**config.mk**
```make
export PLATFORM = ihp-sg13g2
export DESIGN_NAME = led_arb
export DESIGN_NICKNAME = d
export VERILOG_FILES = /design/src/rtl/led_pkg.sv /design/src/rtl/led_arb_rr_pick.sv /design/src/rtl/led_arb.sv
export SDC_FILE = /design/constraint.sdc
export NUM_CORES = 1
export LEC_CHECK = 0
export BUFFER_PORTS_ARGS = -buffer_cell sg13g2_buf_2
export CORE_UTILIZATION = 32
export DETAILED_ROUTE_END_ITERATION = 10
export PLACE_DENSITY = 0.64
export SLEW_MARGIN = 20
export SYNTH_ARGS = -nofsm -noshare
export SYNTH_HDL_FRONTEND = slang
export SYNTH_HIERARCHICAL = 1
export SYNTH_SLANG_ARGS = --single-unit
```
**constraint.sdc**
```tcl
create_clock -name clk -period 2.6 [get_ports clk]
set_input_delay 0.26 -clock clk [delete_from_list [all_inputs] [get_ports clk]]
set_output_delay 0.26 -clock clk [all_outputs]
set_load 0.01 [all_outputs]
```
**src/rtl/led_pkg.sv**
```systemverilog
// Shared definitions for the LED arbiter: state encoding used by led_arb.
package led_pkg;

  typedef logic [1:0] state_t;

  localparam state_t IDLE  = 2'd0;
  localparam state_t GRANT = 2'd1;
  localparam state_t BLANK = 2'd2;

endpackage

```
**src/rtl/led_arb_rr_pick.sv**
```systemverilog
// Combinational round-robin picker: first set request above the last-granted
// index, wrapping; the last-granted index itself is checked last.
module rr_pick #(
  parameter int NREQ = 4,
  parameter int IW   = 2
) (
  input  logic [NREQ-1:0] i_req,
  input  logic [IW-1:0]   i_last,
  output logic [NREQ-1:0] o_win,
  output logic            o_valid
);

  logic          w_found;
  logic [IW-1:0] w_idx;

  assign o_valid = |i_req;

  always_comb begin
    // NOTE: every variable gets a default before the loop so no latch is inferred.
    o_win   = '0;
    w_found = 1'b0;
    w_idx   = '0;
    for (int off = 1; off <= NREQ; off++) begin
      w_idx = IW'((int'(i_last) + off) % NREQ);
      if (!w_found && i_req[w_idx]) begin
        o_win[w_idx] = 1'b1;
        w_found      = 1'b1;
      end
    end
  end

endmodule

```
**src/rtl/led_arb.sv**
```systemverilog
// Round-robin LED arbiter with min/max grant hold in ticks.
// Define LED_ARB_BLANK_EN to insert a one-tick blank period after every grant.
module led_arb
  import led_pkg::*;
#(
  parameter int WIDTH     = 8,
  parameter int NREQ      = 4,
  parameter int MIN_TICKS = 2,
  parameter int MAX_TICKS = 4
) (
  input  logic                  clk,
  input  logic                  rst_n,
  input  logic                  tick,
  input  logic [NREQ-1:0]       req,
  input  logic [NREQ*WIDTH-1:0] pat,
  output logic [NREQ-1:0]       gnt,
  output logic [WIDTH-1:0]      leds,
  output logic                  busy
);

  localparam int IW = (NREQ > 1) ? $clog2(NREQ) : 1;
  localparam int HW = $clog2(MAX_TICKS + 1);

  state_t          r_state;
  logic [NREQ-1:0] r_gnt;
  logic [WIDTH-1:0] r_leds;
  logic [HW-1:0]   r_hold;
  logic [IW-1:0]   r_last;

  logic [NREQ-1:0] w_win;
  logic            w_valid;
  logic [IW-1:0]   w_win_idx;
  logic [WIDTH-1:0] w_pat_arr [NREQ];
  logic [WIDTH-1:0] w_pat_own;
  logic            w_own_req;
  logic            w_others;
  logic            w_release;
  logic            w_preempt;
  logic            w_end;

  rr_pick #(.NREQ(NREQ), .IW(IW)) u_rr_pick (
    .i_req   (req),
    .i_last  (r_last),
    .o_win   (w_win),
    .o_valid (w_valid)
  );

  for (genvar k = 0; k < NREQ; k++) begin : g_pat
    assign w_pat_arr[k] = pat[k*WIDTH +: WIDTH];
  end

  always_comb begin
    w_win_idx = '0;
    for (int i = 0; i < NREQ; i++) begin
      if (w_win[i]) w_win_idx = IW'(i);
    end
  end

  // While granting, r_last is the owner's index.
  assign w_pat_own = w_pat_arr[r_last];
  assign w_own_req = req[r_last];
  assign w_others  = |(req & ~r_gnt);
  assign w_release = (r_hold >= HW'(MIN_TICKS)) && !w_own_req;
  assign w_preempt = (r_hold == HW'(MAX_TICKS)) && w_others;
  assign w_end     = w_release || w_preempt;

  always_ff @(posedge clk) begin
    if (!rst_n) begin
      // NOTE: state registers use non-blocking assignments so every block sees pre-edge values.
      r_state <= IDLE;
      r_gnt   <= '0;
      r_leds  <= '0;
      r_hold  <= '0;
      r_last  <= IW'(NREQ - 1);
    end else begin
      case (r_state)
        IDLE: begin
          r_leds <= '0;
          if (w_valid) begin
            r_state <= GRANT;
            r_gnt   <= w_win;
            r_last  <= w_win_idx;
            r_hold  <= '0;
          end
        end
        GRANT: begin
          if (w_end) begin
            // A tick on this edge is dropped: the next owner starts at zero.
            r_hold <= '0;
            r_leds <= '0;
`ifdef LED_ARB_BLANK_EN
            r_state <= BLANK;
            r_gnt   <= '0;
`else
            if (w_valid) begin
              r_gnt  <= w_win;
              r_last <= w_win_idx;
            end else begin
              r_state <= IDLE;
              r_gnt   <= '0;
            end
`endif
          end else begin
            r_leds <= w_pat_own;
            if (tick && (r_hold != HW'(MAX_TICKS))) r_hold <= r_hold + 1'b1;
          end
        end
`ifdef LED_ARB_BLANK_EN
        BLANK: begin
          r_leds <= '0;
          if (tick) begin
            if (w_valid) begin
              r_state <= GRANT;
              r_gnt   <= w_win;
              r_last  <= w_win_idx;
              r_hold  <= '0;
            end else begin
              r_state <= IDLE;
            end
          end
        end
`endif
        default: begin
          r_state <= IDLE;
          r_gnt   <= '0;
          r_leds  <= '0;
          r_hold  <= '0;
        end
      endcase
    end
  end

  assign gnt  = r_gnt;
  assign leds = r_leds;
  assign busy = |r_gnt;

endmodule

```
==> results of run 1 <==
## worst min-delay path: cells and delay by family
kind                   cells  cell delay [ns]
buffers and inverters      2             0.12
AO/OA/AOI/OAI              1             0.05
## final timing paths
check             from  cells after the start         end
min reg2reg     gnt[0]                      2      gnt[0]
max reg2reg  r_last[1]                      6      gnt[0]
max          r_last[1]                      6      gnt[0]
min              rst_n                      3  r_state[0]
## through the flow
stage / setup WS (ns) / area (um^2) / hold WS, ns
2_1_floorplan: 1.434 / 2270 / 0.3031
3_3_place_gp: 1.064 / 2729 / 0.3343
3_5_place_dp: 1.023 / 2729 / 0.3287
4_1_cts: 1.060 / 2812 / 0.2564
5_1_grt: 0.9417 / 2812 / 0.2680
6_report: 1.069 / 2812 / 0.2625
## layout make-up
type | count | area, um^2 | share of cell area
clock buffers | 5 | 72.58 | 0.02581
clock inverters | 2 | 10.89 | 0.003871
inverters | 7 | 38.10 | 0.01355
multi-input cells | 93 | 1165 | 0.4142
flip-flops and latches | 18 | 881.8 | 0.3135
tie cells | 18 | 130.6 | 0.04645
repair buffers | 58 | 513.5 | 0.1826
## routing by layer
metal,wire length [um],part of all wire
Metal5,0,0
Metal2,2303,0.48
Metal3,2400,0.50
Metal4,127,0.026
## state kept, by name (all words and copies together) (netlist names)
name / count
r_last: 2
r_state: 1
gnt: 4
r_hold: 3
leds: 8
## layout by cell type (no fill, tap or decap)
cell / n
nand4_1: 1
nor2_1: 6
nor2_2: 2
tiehi: 18
nor3_1: 2
or4_2: 1
nand3b_1: 6
dfrbpq_1: 18
and2_1: 1
nand2_1: 2
and3_1: 1
o21ai_1: 15
or3_1: 1
buf_4: 5
mux2_2: 1
nand2_2: 1
a21oi_2: 1
nor2b_1: 9
buf_2: 51
nor3_2: 1
a221oi_1: 1
nor4_1: 2
a21oi_1: 14
nand2b_1: 12
mux2_1: 3
inv_1: 9
nand3_1: 1
or2_1: 1
mux4_1: 8
buf_1: 7
## synthesized netlist by cell type (all sizes together) (2+ instances only)
cell and n:
inv 7, mux4 8, nor2 8, mux2 4
nor4 2, nand2b 12, buf 4, nor2b 9
dfrbpq 18, o21ai 15, nand2 3, nor3 3
nand3b 6, a21oi 15
## power breakdown
part           switching [mW]  total (mW)  internal (mW)
Sequential            0.00818       0.401          0.392
Combinational          0.0556       0.138         0.0828
Clock                  0.0649       0.138         0.0729
## kinds of logic (layout without fill, tap and decap cells)
kind of cell           after synthesis  count (layout)
other                                1              18
DFF                                 18              18
AOI/OAI and AO/OA                   31              31
buffers and inverters               11              72
muxes                               12              12
and+or+nand+nor                     50              50
==> metrics.txt, run 1 <==
outcome finished clean; worst vdd ir ~2.1 mV; row cnt 21; Antenna Nets Post-Route 0; Via Count between 1k and 1.5k; Max Clk Rate between 600 and 700 MHz; crit end category register; IO Pins 52; Synth top area share 0.4108; pwr/cell area 240.7 nW/um^2; CP arrival 1.60 ns; Post-Syn Area around 2100 um^2; final wirelength 4.831 mm; CTS tree built; final hold violations 0; post-synthesis mux area share 0.1767; relative max-transition margin 0.8245; DP HPWL between 3 and 4 mm; Crit path required time between 2 and 3 ns; Clock Sinks 18; Final #Nets between 200 and 250; Filler cells roughly 410; worst min-delay path class in2reg; Metal4 GRT Util 0.002086; chip height 116.9 um; Pre-Repair DR Iteration Count 4; largest net degree at the start of global routing 9; all-layer global routing usage 0.04949; critical path class reg2reg; n_taps 0; Pwr Total just under 700 uW; Longest Clk Path Bufs 2; setup TNS 0 ns; top cells by area, synth dfrbpq_1, mux4_1, o21ai_1, a21oi_1, nand2b_1; main combinational cell family by area after synthesis simple AND/OR/NAND/NOR gates; gpl congestion roughly 0.55; XOR/XNOR Fraction of Synth Area 0; Metal2 Use GR 0.1109; drt drc 0; clock skew between 0.005 and 0.006 ns; max-fanout violation count 0; vias in the first global route 1154; CP Launch Type register; initial core utilization 0.3314; Compound-Gate Fraction of Synth Area 0.1361; Synthesis Warnings 4; Final Max Slew Viols 0; Cells after DPL 194; Clock transition at path regs about 0.040 ns; Layout area overhead 31.02%; DR iter-0 viols 82; Final Non-Filler Cells roughly 200; core occupancy in the finished layout 0.4342; Remaining Overflow, GRT 0; Netlist cell types 31; R2R Setup Slk roughly 1.1 ns; cts hold-fix bufs 0; antenna cells 0; DIE AREA between 10000 and 15000 um^2; number of max-cap violations 0; sequential area share after synthesis 0.4108; synthesized-area fraction occupied by and/or/nand/nor cells 0.2299; endpoints failing setup 0; CTS resizes 0; H-Tree Depth 2; crit-path leading delay family compound AO/OA/AOI/OAI gates; # Post-CTS Setup Buffers 0; worst slew pin tran between 0.4 and 0.5 ns; proportion of layout cells with a drive suffix above 1 0.3134; critical-path cell list buf_1, a21oi_1, a221oi_1, buf_1, nand3b_1, a21oi_1; IO Port Bufs 51; WP buf/inv 2; Final period util 0.5890; RSZ-0062 raised after global routing false; Die X around 120 um; via density per instance roughly 5.5; CP max stage delay ~0.40 ns; minimum clock period around 1.5 ns; initial antenna violation count 0; CTS root buf buf_4; Placeable Area about 6500 um^2; CTS buffer count 5; drt wl/cell around 24 um; cell taking the most area after synthesis dfrbpq_1; global-route wire length before repair ~7.4 mm; Metal3 Use GR 0.08782; slowest stage cell, crit path a221oi_1; clock latency on the worst-skew pair ~0.19 ns; grt peak-use layer Metal2; syn avg cell area between 15 and 20 um^2; ys flop type dfrbpq_1; Seq cells post-synth 18; post-synthesis instance total 123; Pleak about 240 nW; Crit Path Max Fanout 8
Note: power is estimated with default switching activity, not from simulation.
==> inputs of run 2 (changes only) <==
--- a/config.mk
+++ b/config.mk
@@ -8,7 +8,7 @@
 export BUFFER_PORTS_ARGS = -buffer_cell sg13g2_buf_2
 export CORE_UTILIZATION = 32
 export DETAILED_ROUTE_END_ITERATION = 10
-export PLACE_DENSITY = 0.64
+export PLACE_DENSITY = 0.67
 export SLEW_MARGIN = 20
 export SYNTH_ARGS = -nofsm -noshare
 export SYNTH_HDL_FRONTEND = slang
==> constraint.sdc (replaced) <==
create_clock -name clk -period 1.3 [get_ports clk]
set_input_delay 0.13 -clock clk [delete_from_list [all_inputs] [get_ports clk]]
set_output_delay 0.13 -clock clk [all_outputs]
set_load 0.01 [all_outputs]
==> metrics.txt, run 2 (synthesis gave the netlist of run 1 again) <==
outcome finished clean; DP Worst Slack 0.1176 ns; final wirelength between 4 and 5 mm; pwr/cell area approximately 470 nW/um^2; Crit path required time between 1 and 1.5 ns; Crit Reg-Reg Startpoint gnt[1]; CTS root buf buf_4; Longest Clk Path Bufs 2; commonest non-fill, non-tap cell in the layout buf_2; max-fanout violation count 0; clock latency on the worst-skew pair 0.18 ns; DR top layer Metal4; DR iter-0 viols 38; Final #Nets around 250; Worst Hold Path EP r_state[0]; antenna cells 0; CP Launch Type register; Die X between 100 and 150 um; Reg2Reg Depth 6; Clock transition at path regs approximately 0.04 ns; Crit Path Max Fanout 7; endpoints failing setup 0; Max Clk Rate approximately 860 MHz; minimum clock period 1.159 ns; wl on Metal2 2.224 mm; worst reg2reg path endpoint r_last[0]; critical path class reg2reg; CTS tree built; drt wl/cell roughly 24 um; n_taps 0; worst min-delay path class in2reg; number of max-cap violations 0; clock skew ~0.0022 ns; Filler cells around 420; routed wl Metal4 approximately 9 um; H-Tree Depth 2; row cnt 21; Final period util 0.8914; commonest non-fill, non-tap cells in the layout buf_2, dfrbpq_1, tiehi, o21ai_1, a21oi_1; Final Worst Setup Slack 0.1411 ns; global-route wire length before repair around 7.7 mm; IO Pins 52; Pleak 236.7 nW; initial core utilization 0.3314; routed wl Metal3 about 2.7 mm; hold path cells 3; RSZ-0062 raised after global routing false; R2R Setup Slk between 0.1 and 0.15 ns; final hold violations 0; register area between 800 and 900 um^2; Via Count roughly 1.1k; Antenna Nets Post-Route 0; proportion of layout cells with a drive suffix above 1 0.3398; DIE AREA approximately 14000 um^2; crit end category register; CTS buffer count 5; DP HPWL around 4.2 mm; drt drc 0; Largest register FFs 8; Multi-input gate area roughly 1200 um^2; setup TNS 0 ns; via density per instance roughly 5.4; chip height around 120 um; Hold Crit Start rst_n; worst vdd ir between 6 and 7 mV; Layout area overhead 33.98%; Clock Sinks 18; initial antenna violation count 0; gpl congestion 0.5611; Placeable Area roughly 6500 um^2; worst slew pin tran 0.2298 ns; IO Port Bufs 51; relative max-transition margin 0.9084; Pre-Repair DR Iteration Count 4; CP arrival between 1 and 1.5 ns; vias in the first global route 1215; Remaining Overflow, GRT 0; all-layer global routing usage 0.05113; largest net degree at the start of global routing 9; Final Max Slew Viols 0; cts hold-fix bufs 0
==> run 2: cell types whose count changed in the layout (fill, tap and decap cells not counted), sizes merged <==
| cell | delta |
|---|---|
| buf | +5 |
==> run 2: worst max path at each step <==
stage / from / end / slack (ns) / depth (start not counted)
2_1_floorplan: r_last[1] / leds[0] / 0.13 / 6
3_3_place_gp: gnt[0] / r_last[1] / 0.14 / 6
3_5_place_dp: gnt[0] / r_last[0] / 0.12 / 6
4_1_cts: gnt[0] / r_last[0] / 0.11 / 6
5_1_grt: gnt[3] / gnt[1] / 0.03 / 6
6_report: gnt[1] / r_last[0] / 0.14 / 6
==> run 2: final cells by class <==
cell class	count	area share
clock buffers	5	0.02524
clock inverters	2	0.003785
inverters	7	0.01325
multi-input cells	93	0.4050
flip-flops and latches	18	0.3066
tie cells	18	0.04543
repair buffers	63	0.2006
==> run 2: metal layers <==
| metal | global-route usage | vias to the layer above |
|---|---|---|
| Metal1 | - | 614 |
| Metal2 | 0.1084 | 486 |
| Metal3 | 0.09689 | 4 |
| Metal4 | 0 | 0 |
| Metal5 | 0 | - |
==> run 2: power by group <==
group	internal, mW	total (mW)	switching, mW
combinational	0.173	0.291	0.119
clock	0.146	0.271	0.125
sequential	0.785	0.799	0.0138
==> run 2: worst max-delay path, stage by stage, from the launching register on <==
cell      delay, ns
dfrbpq_1       0.21
nand2b_1       0.09
nand4_1        0.14
a221oi_1       0.19
buf_2          0.15
nand2b_1       0.10
mux2_1         0.16
==> run 2: metrics by stage <==
| step | power [mW] | hold slack [ns] | utilization | cells | cell area, um^2 |
|---|---|---|---|---|---|
| finish | 1.361 | 0.1379 | 0.4440 | 206 | 2876 |
| global route | 1.423 | 0.1359 | 0.4440 | 206 | 2876 |
| CTS | 1.369 | 0.1346 | 0.4401 | 205 | 2850 |
| detailed placement | 1.094 | 0.3293 | 0.4272 | 198 | 2767 |
| global placement | 1.091 | 0.3279 | 0.4272 | 198 | 2767 |
| floorplan | 0.9950 | 0.2146 | - | 140 | 2270 |
==> run 2: timing repair <==
item	4_1_cts	5_1_grt
endpoints found under the setup margin	0	6
resized for setup	0	1
setup buffers	0	1
==> inputs of run 3 (changes only) <==
--- a/config.mk
+++ b/config.mk
@@ -8,7 +8,7 @@
 export BUFFER_PORTS_ARGS = -buffer_cell sg13g2_buf_2
 export CORE_UTILIZATION = 32
 export DETAILED_ROUTE_END_ITERATION = 10
-export PLACE_DENSITY = 0.67
+export PLACE_DENSITY = 0.64
 export SLEW_MARGIN = 20
 export SYNTH_ARGS = -nofsm -noshare
 export SYNTH_HDL_FRONTEND = slang
==> constraint.sdc (replaced) <==
create_clock -name clk -period 1.2 [get_ports clk]
set_input_delay 0.12 -clock clk [delete_from_list [all_inputs] [get_ports clk]]
set_output_delay 0.12 -clock clk [all_outputs]
set_load 0.01 [all_outputs]
==> metrics.txt, run 3 (synthesis gave the netlist of run 1 again) <==
Clock Sinks 18; final wirelength about 5.2 mm; Final Max Slew Viols 0; worst reg2reg path endpoint gnt[1]; largest net degree at the start of global routing 9; Max Clk Rate 824.3 MHz; antenna cells 0; Pleak approximately 230 nW; Final Worst Setup Slack -0.01321 ns; final hold violations 0; slowest stage cell, crit path a221oi_1; critical path class reg2reg; clock power share 0.197; initial core utilization 0.3314; failing checks negative setup slack; Via Count approximately 1.2k; endpoints failing setup 3; global-route wire length before repair 7.912 mm; via density per instance between 5 and 6; Comb power frac 0.227; cts hold-fix bufs 0; Reg2Reg Depth 7; critical-path cell list nand2b_1, nand4_1, a221oi_1, buf_2, buf_8, o21ai_1, a21oi_1; IO Port Bufs 51; max-fanout violation count 0; outcome finished with violations; Final #Nets 264; CTS buffer count 5; H-Tree Depth 2; CTS tree built; Final period util 1.011; all-layer global routing usage 0.05203; commonest non-fill, non-tap cells in the layout buf_2, buf_1, tiehi, o21ai_1; worst slew pin tran about 0.28 ns; Remaining Overflow, GRT 0; proportion of layout cells with a drive suffix above 1 0.3378; DIE AREA roughly 14000 um^2; n_taps 0; initial antenna violation count 0; final std cell area, no fill 3039 um^2; clock latency on the worst-skew pair 0.18 ns; WP buf/inv 2; Hold Crit Start rst_n; Worst Hold Path EP r_state[0]; gpl congestion between 0.5 and 0.6; row cnt 21; worst min-delay path class in2reg; clock skew about 0.0018 ns; NetSw around 280 uW; hold path cells 3; relative max-transition margin 0.8874; CP arrival approximately 1.3 ns; worst vdd ir roughly 5.7 mV; Layout area overhead 41.59%; R2R Setup Slk -0.01 ns; Crit path required time 1.25 ns; drt drc 0; CP max stage delay about 0.29 ns; Pre-Repair DR Iteration Count 4; DR iter-0 viols 41; Antenna Nets Post-Route 0; RSZ-0062 raised after global routing true; placed inst area ~2900 um^2; DP HPWL roughly 4.3 mm; Crit Reg-Reg Startpoint gnt[1]; commonest non-fill, non-tap cell in the layout buf_2; drt wl/cell 23.09 um; vias in the first global route 1260; Largest register FFs 8; chip height 116.9 um; setup TNS -0.02402 ns; pwr/cell area between 400 and 500 nW/um^2; crit-path leading delay family compound AO/OA/AOI/OAI gates; number of max-cap violations 0; Crit Path Max Fanout 5; internal power about 1.2 mW; Clock transition at path regs about 0.040 ns; crit end category register; CP Launch Type register; IO Pins 52; Die X between 100 and 150 um; CTS root buf buf_4; Placeable Area ~6500 um^2; Flop pwr share 0.577; Pwr Total around 1.5 mW; minimum clock period about 1.2 ns; Longest Clk Path Bufs 2; switch share 0.1903
run 3: metal layers:
metal	share of wire	track usage	up-vias	wire, um
Metal1	-	-	650	-
Metal2	0.51	0.1244	514	2666
Metal3	0.48	0.08808	14	2480
Metal4	0.0094	0	0	49
Metal5	0	0	-	0
run 3: how the worst max path moves through the flow:
stage / startpoint / end / slack [ns] / depth (start not counted)
after global placement: req[0] / gnt[1] / 0.03 / 8
after floorplan: r_last[1] / leds[0] / 0.03 / 6
final: gnt[1] / gnt[1] / -0.01 / 7
after CTS: gnt[2] / gnt[1] / 0.01 / 7
after global routing: r_hold[1] / gnt[1] / -0.06 / 7
after detailed placement: r_last[1] / leds[2] / -0.003 / 6
run 3: final cells by class:
| class | instances | area [um^2] |
|---|---|---|
| Inverter | 7 | 38.10 |
| Clock buffer | 5 | 72.58 |
| Tie cell | 18 | 130.6 |
| Multi-Input combinational cell | 93 | 1165 |
| Sequential cell | 18 | 889.1 |
| Fill cell | 413 | 3438 |
| Clock inverter | 2 | 10.89 |
| Timing Repair Buffer | 82 | 733.0 |
run 3: what timing repair did:
item / CTS / global route
setup buffers: 0 / 6
resized for setup: 1 / 8
pin swaps: 1 / 5
setup endpoints to repair: 8 / 15
cloned: 0 / 0
run 3: through the flow:
stage	std cells	setup WS (ns)	util	hold WS, ns
global placement	211	0.03303	0.4420	0.3198
global route	225	-0.06361	0.4692	0.1454
detailed placement	212	-0.002980	0.4431	0.3212
floorplan	140	0.03367	-	0.2046
finish	225	-0.01321	0.4692	0.1296
CTS	219	0.009823	0.4563	0.1244
run 3: worst register-to-register path, stage delays in order, from the launching register on:
cell and delay [ns]:
dfrbpq_1 0.18, nand2b_1 0.07, nand4_1 0.14, a221oi_1 0.29
buf_2 0.18, buf_8 0.09, o21ai_1 0.06, a21oi_1 0.07
run 3: power by group through the flow:
stage,sequential (mW),clock [mW],combinational [mW]
after detailed placement,0.869,0,0.327
after global routing,0.864,0.327,0.370
after floorplan,0.882,0,0.196
final,0.862,0.294,0.339
after global placement,0.869,0,0.322
after CTS,0.860,0.307,0.330
